**config.mk**
```make
export PLATFORM = ihp-sg13g2
export DESIGN_NAME = conv_param
export DESIGN_NICKNAME = d
export VERILOG_FILES = /design/src/rtl/conv_param_pkg.sv /design/src/rtl/conv_mac_lane.sv /design/src/rtl/conv_param.sv
export SDC_FILE = /design/constraint.sdc
export NUM_CORES = 1
export LEC_CHECK = 0
export BUFFER_PORTS_ARGS = -buffer_cell sg13g2_buf_2
export CAP_MARGIN = 20
export CORE_MARGIN = 20
export CORE_UTILIZATION = 64
export DETAILED_ROUTE_END_ITERATION = 8
export PLACE_DENSITY = 0.83
export SKIP_CTS_REPAIR_TIMING = 1
export SLEW_MARGIN = 20
export SYNTH_ARGS = -nofsm -noshare
export SYNTH_HDL_FRONTEND = slang
export SYNTH_SLANG_ARGS = --single-unit
```
**constraint.sdc**
```tcl
create_clock -name clk -period 4.4 [get_ports clk]
set_input_delay 0.88 -clock clk [delete_from_list [all_inputs] [get_ports clk]]
set_output_delay 0.88 -clock clk [all_outputs]
set_load 0.02 [all_outputs]
```
**src/rtl/conv_param_pkg.sv**
```systemverilog
// conv_param_pkg: FSM state, accumulator width and saturation bounds shared by conv_param and its lanes
package conv_param_pkg;
  typedef enum logic [1:0] {LOAD, COMPUTE, DRAIN} state_t;
  function automatic int acc_w(input int t, input int m);
    return 2 * t + $clog2(m);
  endfunction
  function automatic longint sat_max(input int t);
    return (longint'(1) << (t - 1)) - 1;
  endfunction
  function automatic longint sat_min(input int t);
    return -(longint'(1) << (t - 1));
  endfunction
endpackage

```
**src/rtl/conv_mac_lane.sv**
```systemverilog
// conv_mac_lane: one MAC lane accumulating full-width x*f products and presenting a saturated T-bit result
// CONV_RELU_EN: when defined, negative saturated results are output as 0
module conv_mac_lane
  import conv_param_pkg::*;
#(
  parameter int M = 4,
  parameter int T = 8
) (
  input  logic                clk,
  input  logic                rst,
  input  logic                clr,
  input  logic                en,
  input  logic signed [T-1:0] x,
  input  logic signed [T-1:0] f,
  output logic signed [T-1:0] y
);
  localparam int AW = acc_w(T, M);
  localparam logic signed [AW-1:0] SMAX = AW'(sat_max(T));
  localparam logic signed [AW-1:0] SMIN = AW'(sat_min(T));
  logic signed [2*T-1:0] prod;
  logic signed [AW-1:0] acc;
  logic signed [T-1:0] sat;
  assign prod = (2*T)'(x) * (2*T)'(f);
  always_ff @(posedge clk)
    if (rst || clr) acc <= '0;
    else if (en) acc <= acc + AW'(prod);
  always_comb sat = acc > SMAX ? T'(SMAX) : acc < SMIN ? T'(SMIN) : T'(acc);
`ifdef CONV_RELU_EN
  assign y = sat[T-1] ? '0 : sat;
`else
  assign y = sat;
`endif
endmodule

```
**src/rtl/conv_param.sv**
```systemverilog
// conv_param: valid 1-D convolution of an N-word vector with an M-word filter, P outputs per COMPUTE group
// CONV_RELU_EN: when defined, negative results are output as 0
module conv_param
  import conv_param_pkg::*;
#(
  parameter int N = 8,
  parameter int M = 4,
  parameter int T = 8,
  parameter int P = 1
) (
  input  logic                clk,
  input  logic                reset,
  input  logic signed [T-1:0] s_data_in_x,
  input  logic                s_valid_x,
  output logic                s_ready_x,
  input  logic signed [T-1:0] s_data_in_f,
  input  logic                s_valid_f,
  output logic                s_ready_f,
  output logic signed [T-1:0] m_data_out_y,
  output logic                m_valid_y,
  input  logic                m_ready_y
);
  localparam int NO = N - M + 1;
  localparam int AW = $clog2(N);
  localparam int FW = $clog2(M);
  localparam int XW = $clog2(N + 1);
  localparam int FCW = $clog2(M + 1);
  localparam int CW = $clog2(M + 2);
  localparam int DW = $clog2(P + 1);
  state_t state;
  logic [XW-1:0] xc, k;
  logic [FCW-1:0] fc;
  logic [CW-1:0] cnt;
  logic [DW-1:0] dcnt;
  logic signed [T-1:0] xm [N];
  logic signed [T-1:0] fm [M];
  logic [P*T-1:0] lane_y, res;
  logic x_full, f_full, lane_clr, lane_en;
  assign x_full = xc == XW'(N);
  assign f_full = fc == FCW'(M);
  assign s_ready_x = !reset && state == LOAD && !x_full;
  assign s_ready_f = !reset && state == LOAD && !f_full;
  assign m_data_out_y = res[T-1:0];
  // cnt 0 clears, 1..M accumulate tap cnt-1, M+1 captures the saturated results
  assign lane_clr = state == COMPUTE && cnt == '0;
  assign lane_en = state == COMPUTE && cnt != '0 && cnt != CW'(M + 1);
  always_ff @(posedge clk) begin
    if (s_valid_x && s_ready_x) xm[AW'(xc)] <= s_data_in_x;
    if (s_valid_f && s_ready_f) fm[FW'(fc)] <= s_data_in_f;
  end
  for (genvar j = 0; j < P; j++) begin : g_lane
    conv_mac_lane #(.M(M), .T(T)) u_lane (
      .clk(clk),
      .rst(reset),
      .clr(lane_clr),
      .en(lane_en),
      .x(xm[AW'(32'(k) + 32'(cnt) + j - 1)]),
      .f(fm[FW'(32'(cnt) - 1)]),
      .y(lane_y[j*T +: T])
    );
  end
  always_ff @(posedge clk)
    if (reset) begin
      state <= LOAD;
      xc <= '0;
      fc <= '0;
      k <= '0;
      cnt <= '0;
      dcnt <= '0;
      m_valid_y <= 1'b0;
      res <= '0;
    end else case (state)
      LOAD: begin
        if (s_valid_x && s_ready_x) xc <= xc + XW'(1);
        if (s_valid_f && s_ready_f) fc <= fc + FCW'(1);
        if (x_full && f_full) begin
          state <= COMPUTE;
          k <= '0;
          cnt <= '0;
        end
      end
      COMPUTE: begin
        cnt <= cnt + CW'(1);
        if (cnt == CW'(M + 1)) begin
          state <= DRAIN;
          res <= lane_y;
          dcnt <= '0;
          m_valid_y <= 1'b1;
        end
      end
      default: if (m_ready_y) begin
        res <= res >> T;
        dcnt <= dcnt + DW'(1);
        if (dcnt == DW'(P - 1)) begin
          m_valid_y <= 1'b0;
          cnt <= '0;
          if (k + XW'(P) < XW'(NO)) begin
            state <= COMPUTE;
            k <= k + XW'(P);
          end else begin
            state <= LOAD;
            xc <= '0;
            fc <= '0;
          end
        end
      end
    endcase
endmodule

```
# Yosys cells after proc, flatten, opt, wreduce, memory -nomap -nowiden
# Memories as Yosys holds them, arrays and structs flattened.
# Index checks and enable logic that the tools add are counted.
# word_totals
ff_bits	44
ramBits	96
input_bits	21
output_inout_bits	11
wordCells	107
memories	2
# op_classes
add_sub_neg	9
n_mul	1
order_cmp	3
n_eq_ne	13
mux	41
bitwise	2
reduce_logical	27
# memory_table
memory	depth	width	read_ports	rd_ports_with_merged_regs	write_ports	line_no	rtl
xm	8	8	1	0	1	conv_param.sv:35	logic signed [T-1:0] xm [N];
fm	4	8	1	0	1	conv_param.sv:36	logic signed [T-1:0] fm [M];
# op_table
op	count
2-to-1 mux 4 bit	8
2-to-1 mux 8 bit	4
2-to-1 mux 3 bit	7
adder 18 x 16 -> 18 bit	1
> comparator 18 x 8 -> 1 bit (second input constant)	1
< comparator 18 x 8 -> 1 bit (second input constant)	1
multiplier 8 x 8 -> 16 bit	1
one-hot mux 4 bit (2 select lines)	2
one-hot mux 8 bit (2 select lines)	1
AND reduction 5 bit	3
inequality test 2 x 1 -> 1 bit (second input constant)	6
one-hot mux 3 bit (2 select lines)	2
2-to-1 mux 1 bit	10
logical AND 1 bit	9
adder 4 x 1 -> 4 bit (second input constant)	2
2-to-1 mux 2 bit	4
AND reduction 4 bit	2
adder 3 x 1 -> 3 bit (second input constant)	2
equality test 3 bit (second input constant)	2
AND reduction 3 bit	2
nonzero test 2 bit	3
nonzero test 3 bit	2
equality test 4 bit (second input constant)	1
< comparator 4 x 3 -> 1 bit (second input constant)	1
other kinds (15)	19

# Depth between registers and ports, before layout
# Gate-level depths: netlist of the first run.
# depth
ltp_word	6
ltp_mapped	30
depth_no_buf	20

# By module
# From an unflattened synthesis of the first run, not the netlist that was laid out.
# unflattened
hier_cells	1396
area_unflattened_um2	20786.1
# modules_own_cells
mod	n_inst	cells_each	area_each_um2	seq_area_each_um2
conv_param	1	496	10827.8	5976.6
conv_mac_lane	1	900	9958.3	881.8

# Least setup slack after synthesis of the first run
# No wires, ideal clock.
# synth_path
path_type	reg-to-reg
from	register k[1]
to	register g_lane[0].u_lane.acc[17]
setup_ps	122
arrival_ps	3528
t_required_ps	4278
slack_ps	750
stages_incl_launch_ff	28
n_path_buf	7
period_less_slack_ps	3650
path_cell_list	dfrbpq_1 buf_4 xnor2_1 buf_4 mux4_1 mux2_1 buf_4 a221oi_1 buf_4 buf_2 nor3_1 a22oi_1 nand4_1 xor2_1 or2_1 buf_1 mux2_1 nor4_1 xor2_1 xnor2_1 o21ai_1 a22oi_1 a21o_2 a21o_1 buf_4 a221oi_1 a221oi_1 mux2_1
# synth_via
elab_chain_cells	5
# synth_lines
element	line_no	rtl
start: declaration	conv_param.sv:31	logic [XW-1:0] xc, k;
start signal: assignment	conv_param.sv:99	k <= k + XW'(P);
adder 3 bit	conv_param.sv:57	.x(xm[AW'(32'(k) + 32'(cnt) + j - 1)]),
subtractor 3 x 1 -> 3 bit	conv_param.sv:57	
memory (8 x 8 bit)	-	
multiplier 8 x 8 -> 16 bit	conv_mac_lane.sv:23	assign prod = (2*T)'(x) * (2*T)'(f);
adder 18 x 16 -> 18 bit	conv_mac_lane.sv:26	else if (en) acc <= acc + AW'(prod);
end signal: assignment	conv_mac_lane.sv:26	
end: declaration	conv_mac_lane.sv:21	logic signed [AW-1:0] acc;
# No other way between the ends.
# A chain may end at the register's enable or synchronous reset.

# Final worst setup path of the first run
# Ends and elaborated chain as after synthesis.

==> results_dict.tcl, run 1 <==
set metrics [dict create \
    dpl.cell_count 1605 \
    relSlewSlack 0.5702 \
    core_um2 33700 \
    r2r_start "k[1]$_SDFFE_PP0P_" \
    synth_compound_area_frac 0.1499 \
    postLayoutCellArea_um2 24570 \
    fin_crit_sh 0.9626 \
    tritoncts "built" \
    final_cells 1707 \
    grt_pass1_wl_um 70770 \
    rsz0062_at_grt "yes" \
    synth_flop_cell "dfrbpq_1" \
    gp_congestion 0.5291 \
    drv_fanout 1 \
    startpoint_type "register" \
    ys_seq_area_frac 0.3088 \
    die_w_um 226.3 \
    violations "max-fanout violations" \
    maxCapViolations 0 \
    worstHoldEndpoint "k[3]$_SDFFE_PP0P_" \
    synthMuxAreaShare 0.1542 \
    synth_seq_cells 140 \
    antenna_found_initial 0 \
    rows 48 \
    r2r_end "g_lane[0].u_lane.acc[17]$_SDFFE_PP0P_" \
    fin_crit_ps 4236 \
    worstSkewPairLatency_ps 380 \
    routed_wl_um 46620 \
    drive_gt1_frac 0.07088 \
    nets 1718 \
    track_usage 0.1154 \
    critical_path_cell_count 23 \
    syn2layout_area_growth_pct 10.63 \
    wl_per_cell_um 27.31 \
    initial_core_util 0.6590 \
    port_buffers 31 \
    final_max_slew_viol_count 0 \
    skew_ps 10.72 \
    path_clk_slew_ps 30 \
    worst_slack_ps 164.4 \
    synthXorXnorAreaFrac 0.1039 \
    drc 0 \
    yosys.area_share.simple 0.1960 \
    cp_data_required_time_ps 4660 \
    hp-class "register to register" \
    finalPower_uw 4401 \
    h-tree-depth 5 \
    netlist_area_um2 22210 \
    die-area_um2 51210 \
    critical_path_arrival_ps 4490 \
    tapCellCount 0 \
    setup_violations 0 \
    ir_drop_uv 5882 \
    tightest_slew_ps 1078 \
    crit_slowest_cell "mux4_1" \
    cpMostUsedCell "o21ai_1" \
    crit_type "register to register" \
    fillers 1449 \
    critical_path.max_fanout 6 \
    syn_inst 1524 \
    cts.sinks 140 \
    hold_viol 0 \
    min_from "k[3]$_SDFFE_PP0P_" \
    ys_types 38 \
    ff2ff_path_depth 23 \
    grt_pass1_vias 10803 \
    vias 11622 \
    worstSetupEndpointType "register" \
    clockBufferDepth 3 \
    layout_common_cells "dfrbpq_1 (140), tiehi (140), nand2_1 (133), mux2_1 (132), xnor2_1 (121)" \
    p_leak_uw 0.7374 \
    cellPowerDensity_nw_per_um2 179.1 \
    dr.first_iter.drc_count 775 \
    diodes 0 \
    dpl.hpwl_um 34120 \
    drt_pass1_iterations 7 \
    placed_cell_area_um2 22570 \
    syn_avg_cell_area_um2 14.57 \
    drtAntennaViolNets 0 \
    cp.buffers_inverters 3 \
    grt_remaining_overflow 0 \
    path_cells "buf_1 -> or4_1 -> o21ai_1 -> xnor2_1 -> mux4_1 -> buf_8 -> and4_1 -> o21ai_1 -> a21oi_1 -> or2_1 -> xnor2_1 -> xnor2_1 -> buf_1 -> o21ai_1 -> nand3_1 -> a21oi_1 -> o21ai_1 -> a22oi_1 -> a21o_2 -> a21o_1 -> a221oi_1 -> a221oi_1 -> mux2_1" \
    io_pins 32 \
    vias_per_cell 6.808 \
    die_h_um 226.3 \
    regToRegSetupSlack_ps 160 \
    dp_slack_ps 93.88 \
    max_freq_ghz 0.2361 \
    clock-root-buffer "buf_8" \
    grt_max_degree 17 \
    synth_comb_area_leader "simple AND/OR/NAND/NOR gates" \
    slowest_delay_ps 350 \
    cts_buffers 49 \
    crit_family "compound AO/OA/AOI/OAI gates" \
    ys_warn_count 1 \
    status "finished with violations" \
    whs_path_depth 2 \
]
worst reg2reg max path: stages, from the launching register on:
cell      delay, ps
dfrbpq_1        210
buf_1           160
or4_1           240
o21ai_1          80
xnor2_1         330
mux4_1          350
buf_8           110
and4_1           90
o21ai_1         180
a21oi_1         190
or2_1           190
xnor2_1         130
xnor2_1         180
buf_1           130
o21ai_1         140
nand3_1         110
a21oi_1         290
o21ai_1         140
a22oi_1         130
a21o_2          130
a21o_1          160
a221oi_1        100
a221oi_1        180
mux2_1          190
kinds of logic (layout without fill, tap and decap cells):
| logic type | count (synthesis) | after routing |
|---|---|---|
| buffers and inverters | 234 | 278 |
| AND/OR/NAND/NOR | 503 | 503 |
| other | 1 | 140 |
| AO/OA/AOI/OAI | 328 | 328 |
| flip-flops | 140 | 140 |
| XOR/XNOR | 159 | 159 |
| multiplexers | 159 | 159 |
how the worst max path moves through the flow:
stage                         from                                    end
2_1_floorplan    k[1]$_SDFFE_PP0P_  g_lane[0].u_lane.acc[17]$_SDFFE_PP0P_
3_3_place_gp   cnt[2]$_SDFFE_PP0P_  g_lane[0].u_lane.acc[17]$_SDFFE_PP0P_
3_5_place_dp   cnt[2]$_SDFFE_PP0P_  g_lane[0].u_lane.acc[17]$_SDFFE_PP0P_
4_1_cts        cnt[2]$_SDFFE_PP0P_  g_lane[0].u_lane.acc[17]$_SDFFE_PP0P_
5_1_grt          k[1]$_SDFFE_PP0P_  g_lane[0].u_lane.acc[17]$_SDFFE_PP0P_
6_report         k[1]$_SDFFE_PP0P_  g_lane[0].u_lane.acc[17]$_SDFFE_PP0P_
final cells by class:
| type | instances | area (um^2) | area share |
|---|---|---|---|
| multi-input cells | 1149 | 13440 | 0.5468 |
| inverters | 42 | 230.4 | 0.009378 |
| tie cells | 140 | 1016 | 0.04135 |
| clock inverters | 12 | 65.32 | 0.002658 |
| flip-flops and latches | 140 | 6858 | 0.2791 |
| repair buffers | 175 | 1462 | 0.05951 |
| clock buffers | 49 | 1504 | 0.06121 |
synthesized netlist by cell type, types with 2 or more instances:
master    number  share of area
and2_1        37          0.015
nand3_1       47          0.019
a21oi_2        2         0.0013
nand4_1       23          0.011
buf_4         12         0.0078
dfrbpq_1     140           0.31
nor2_1       118          0.039
a22oi_1       34          0.017
buf_8          6         0.0064
a21o_1        36          0.021
nor2_2         2        0.00098
or3_1          5         0.0029
mux4_1        27          0.046
or2_1         23         0.0094
nand3b_1       4         0.0023
inv_1         42          0.010
a21oi_1      121          0.049
buf_16         2         0.0041
nor4_1        15         0.0074
nand2b_1      17         0.0069
or4_1          2         0.0013
nor2b_1       13         0.0053
xor2_1        38          0.025
nor3_1        34          0.014
xnor2_1      121          0.079
buf_1        146          0.048
o21ai_1      107          0.044
and4_1         8         0.0052
a221oi_1      27          0.018
and3_1        18          0.010
nand2_1      134          0.044
buf_2         26          0.011
mux2_1       132           0.11
power breakdown:
part | internal [uW] | total, uW | switching (uW)
Sequential | 1910 | 1980 | 71.8
Combinational | 367 | 844 | 477
Clock | 1090 | 1580 | 492
Total | 3360 | 4400 | 1040
stage by stage:
| stage | hold slack (ps) | util | TNS, ps |
|---|---|---|---|
| after detailed placement | 282.1 | 0.6698 | 0 |
| after global placement | 275.8 | 0.6698 | 0 |
| final | 287.4 | 0.7291 | 0 |
| after floorplan | 261.9 | - | 0 |
| after CTS | 288.1 | 0.7164 | 0 |
| after global routing | 303.6 | 0.7291 | -59.59 |
sequential cells by signal, summed over array words and instances, names as in the netlist:
register	flops
xm	64
fc	3
fm	32
m_valid_y	1
cnt	3
state	2
xc	4
dcnt	1
k	4
m_data_out_y	8
g_lane.u_lane.acc	18
per-layer routing:
layer / vias to the layer above / GRT usage / routed length, um
Metal1: 5607 / - / -
Metal2: 5359 / 0.3098 / 24610
Metal3: 648 / 0.1620 / 18160
Metal4: 8 / 0.006596 / 3798
Metal5: - / 0.0008117 / 51
Power figures use the tool's default switching activity.
==> run 2: changes to the inputs <==
- HOLD_SLACK_MARGIN: unset -> 0.08
- REMOVE_ABC_BUFFERS: unset -> 1
==> run 2 against run 1 <==
  * The flow still finishes with violations (max-fanout violations)
  * Global-route usage rose by 0.092 points
  * Highest routed layer unchanged
  * Die area is the same
  * Final area is 0.47% lower
  * Cell count fell by 0.59%
  * First-iteration DRC count rose by 3.0%
  * Maximum frequency is 0.34% higher
  * Critical path depth stayed put
  * Combinational power shrank 0.9%
  * Non-clock buffer count decreased by 10
  * Worst setup slack improved by 14 ps
  * Clock-buffer cell count did not move
  * Register-to-register slack hardly changed
==> results_dict.tcl, run 2 (synthesized netlist as in run 1, its figures left out) <==
set metrics [dict create \
    grt_remaining_overflow 0 \
    fin_crit_ps 4221 \
    clock-root-buffer "buf_8" \
    p_sw_uw 1017 \
    r2r_start "k[1]$_SDFFE_PP0P_" \
    gp_congestion 0.5077 \
    critical_path_arrival_ps 4480 \
    worstSkewPairLatency_ps 370 \
    regMostFlops "xm" \
    worstSetupEndpointType "register" \
    ff2ff_path_depth 23 \
    h-tree-depth 5 \
    final_common_cell "tiehi" \
    die_w_um 226.3 \
    path_cells "buf_1 -> nor3_1 -> o21ai_1 -> buf_1 -> a221oi_1 -> nor2_2 -> buf_1 -> a221oi_1 -> a21oi_1 -> nand4_1 -> xor2_1 -> or2_1 -> mux2_1 -> nor4_1 -> xor2_1 -> xnor2_1 -> o21ai_1 -> a22oi_1 -> a21o_2 -> a21o_1 -> a221oi_1 -> a221oi_1 -> mux2_1" \
    cp.buffers_inverters 3 \
    grt_util_metal3 0.1684 \
    startpoint_type "register" \
    critical_path_cell_count 23 \
    core_um2 33700 \
    drt_pass1_iterations 5 \
    rows 48 \
    p_leak_uw 0.7332 \
    cts.sinks 140 \
    crit_end "g_lane[0].u_lane.acc[17]$_SDFFE_PP0P_" \
    power.sequential.fraction 0.451 \
    drc 0 \
    vias_per_cell 6.685 \
    min_from "m_data_out_y[2]$_SDFFE_PP0P_" \
    io_pins 32 \
    port_buffers 31 \
    cp_data_required_time_ps 4650 \
    cellPowerDensity_nw_per_um2 178.9 \
    path_clk_slew_ps 30 \
    dr.first_iter.drc_count 798 \
    drive_gt1_frac 0.07071 \
    placed_cell_area_um2 22530 \
    largest_reg_flops 64 \
    crit_type "register to register" \
    routed_wl_um 45670 \
    status "finished with violations" \
    internal-power_uw 3358 \
    critical_path.max_fanout 8 \
    final_max_slew_viol_count 0 \
    fin_tns_setup_ps 0 \
    track_usage 0.1164 \
    hold_viol 0 \
    regToRegSetupSlack_ps 180 \
    grt_max_degree 17 \
    crit_slowest_cell "a221oi_1" \
    grt_pass1_wl_um 70760 \
    grt_pass1_vias 10718 \
    slowest_delay_ps 280 \
    setup_violations 0 \
    antenna_found_initial 0 \
    swShare 0.2325 \
    worst_slack_ps 178.7 \
    max_freq_ghz 0.2369 \
    dpl.hpwl_um 34030 \
    utilization 0.7257 \
    metal2_usage 0.3038 \
    hold_slack_ps 302.7 \
    violations "max-fanout violations" \
    syn2layout_area_growth_pct 10.11 \
    top_regs "xm (64), fm (32), g_lane.u_lane.acc (18)" \
    cts_buffers 49 \
    ir_drop_uv 6087 \
    vias 11344 \
    relSlewSlack 0.6550 \
    metal4_usage 0.009595 \
    die_h_um 226.3 \
    cpMostUsedCell "a221oi_1" \
    maxCapViolations 0 \
    skew_ps 11.75 \
    die-area_um2 51210 \
    postLayoutCellArea_um2 24460 \
    whs_path_depth 2 \
    fin_crit_sh 0.9594 \
    crit_family "compound AO/OA/AOI/OAI gates" \
    hp-class "register to register" \
    r2r_end "g_lane[0].u_lane.acc[17]$_SDFFE_PP0P_" \
    layout_common_cells "tiehi (140), dfrbpq_1 (139), mux2_1 (132), nand2_1 (131), xnor2_1 (121)" \
    drv_fanout 1 \
    p_clk_frac 0.358 \
    tightest_slew_ps 865.1 \
    crit_start "k[1]$_SDFFE_PP0P_" \
    initial_core_util 0.6590 \
    nets 1708 \
    tritoncts "built" \
    dp_slack_ps 11.70 \
    drtAntennaViolNets 0 \
    tapCellCount 0 \
    grt_busiest_layer "Metal2" \
    clockBufferDepth 3 \
    wl_per_cell_um 26.91 \
    p_comb_frac 0.191 \
    diodes 0 \
]
## run 2: changes by cell type in the layout (fill, tap and decap cells not counted), moves of 2 or more
cell / delta
buf_8: -2
buf_1: -6
nand2_1: -2
buf_4: -2
nand2_2: +2
## run 2: cell type report
class	count	area [um^2]
tie	140	1016
clock buffer	49	1504
multi-input combinational	1149	13440
timing repair buffer	165	1343
clock inverter	12	65.32
fill	1501	9246
inverter	42	228.6
sequential	140	6860
## run 2: worst min-delay path by stage
stage / end / slack, ps
final: m_data_out_y[2]$_SDFFE_PP0P_ / 300
after global routing: m_data_out_y[6]$_SDFFE_PP0P_ / 330
after CTS: m_data_out_y[2]$_SDFFE_PP0P_ / 300
after detailed placement: k[3]$_SDFFE_PP0P_ / 270
after global placement: k[3]$_SDFFE_PP0P_ / 270
after floorplan: k[3]$_SDFFE_PP0P_ / 260
## run 2: power groups by stage
stage | combinational, uW | clock (uW) | sequential, uW
after floorplan | 606 | 0 | 1970
after global placement | 760 | 0 | 1980
after detailed placement | 782 | 0 | 1980
after CTS | 791 | 1570 | 1970
after global routing | 915 | 1630 | 1980
final | 836 | 1570 | 1970
## run 2: routing by layer
layer / routed length, um / vias to the layer above
Metal1: - / 5577
Metal2: 23560 / 5222
Metal3: 18420 / 539
Metal4: 3661 / 6
Metal5: 25 / -
## run 2: through the flow
stage | std cells | power, uW
after floorplan | 1471 | 2571
after global placement | 1600 | 2737
after detailed placement | 1600 | 2766
after CTS | 1661 | 4334
after global routing | 1697 | 4528
final | 1697 | 4376
## run 2: worst min-delay path, cell delays in order (launching register included)
cell and delay [ps]:
dfrbpq_1 170, a21oi_1 70, nor2_1 30
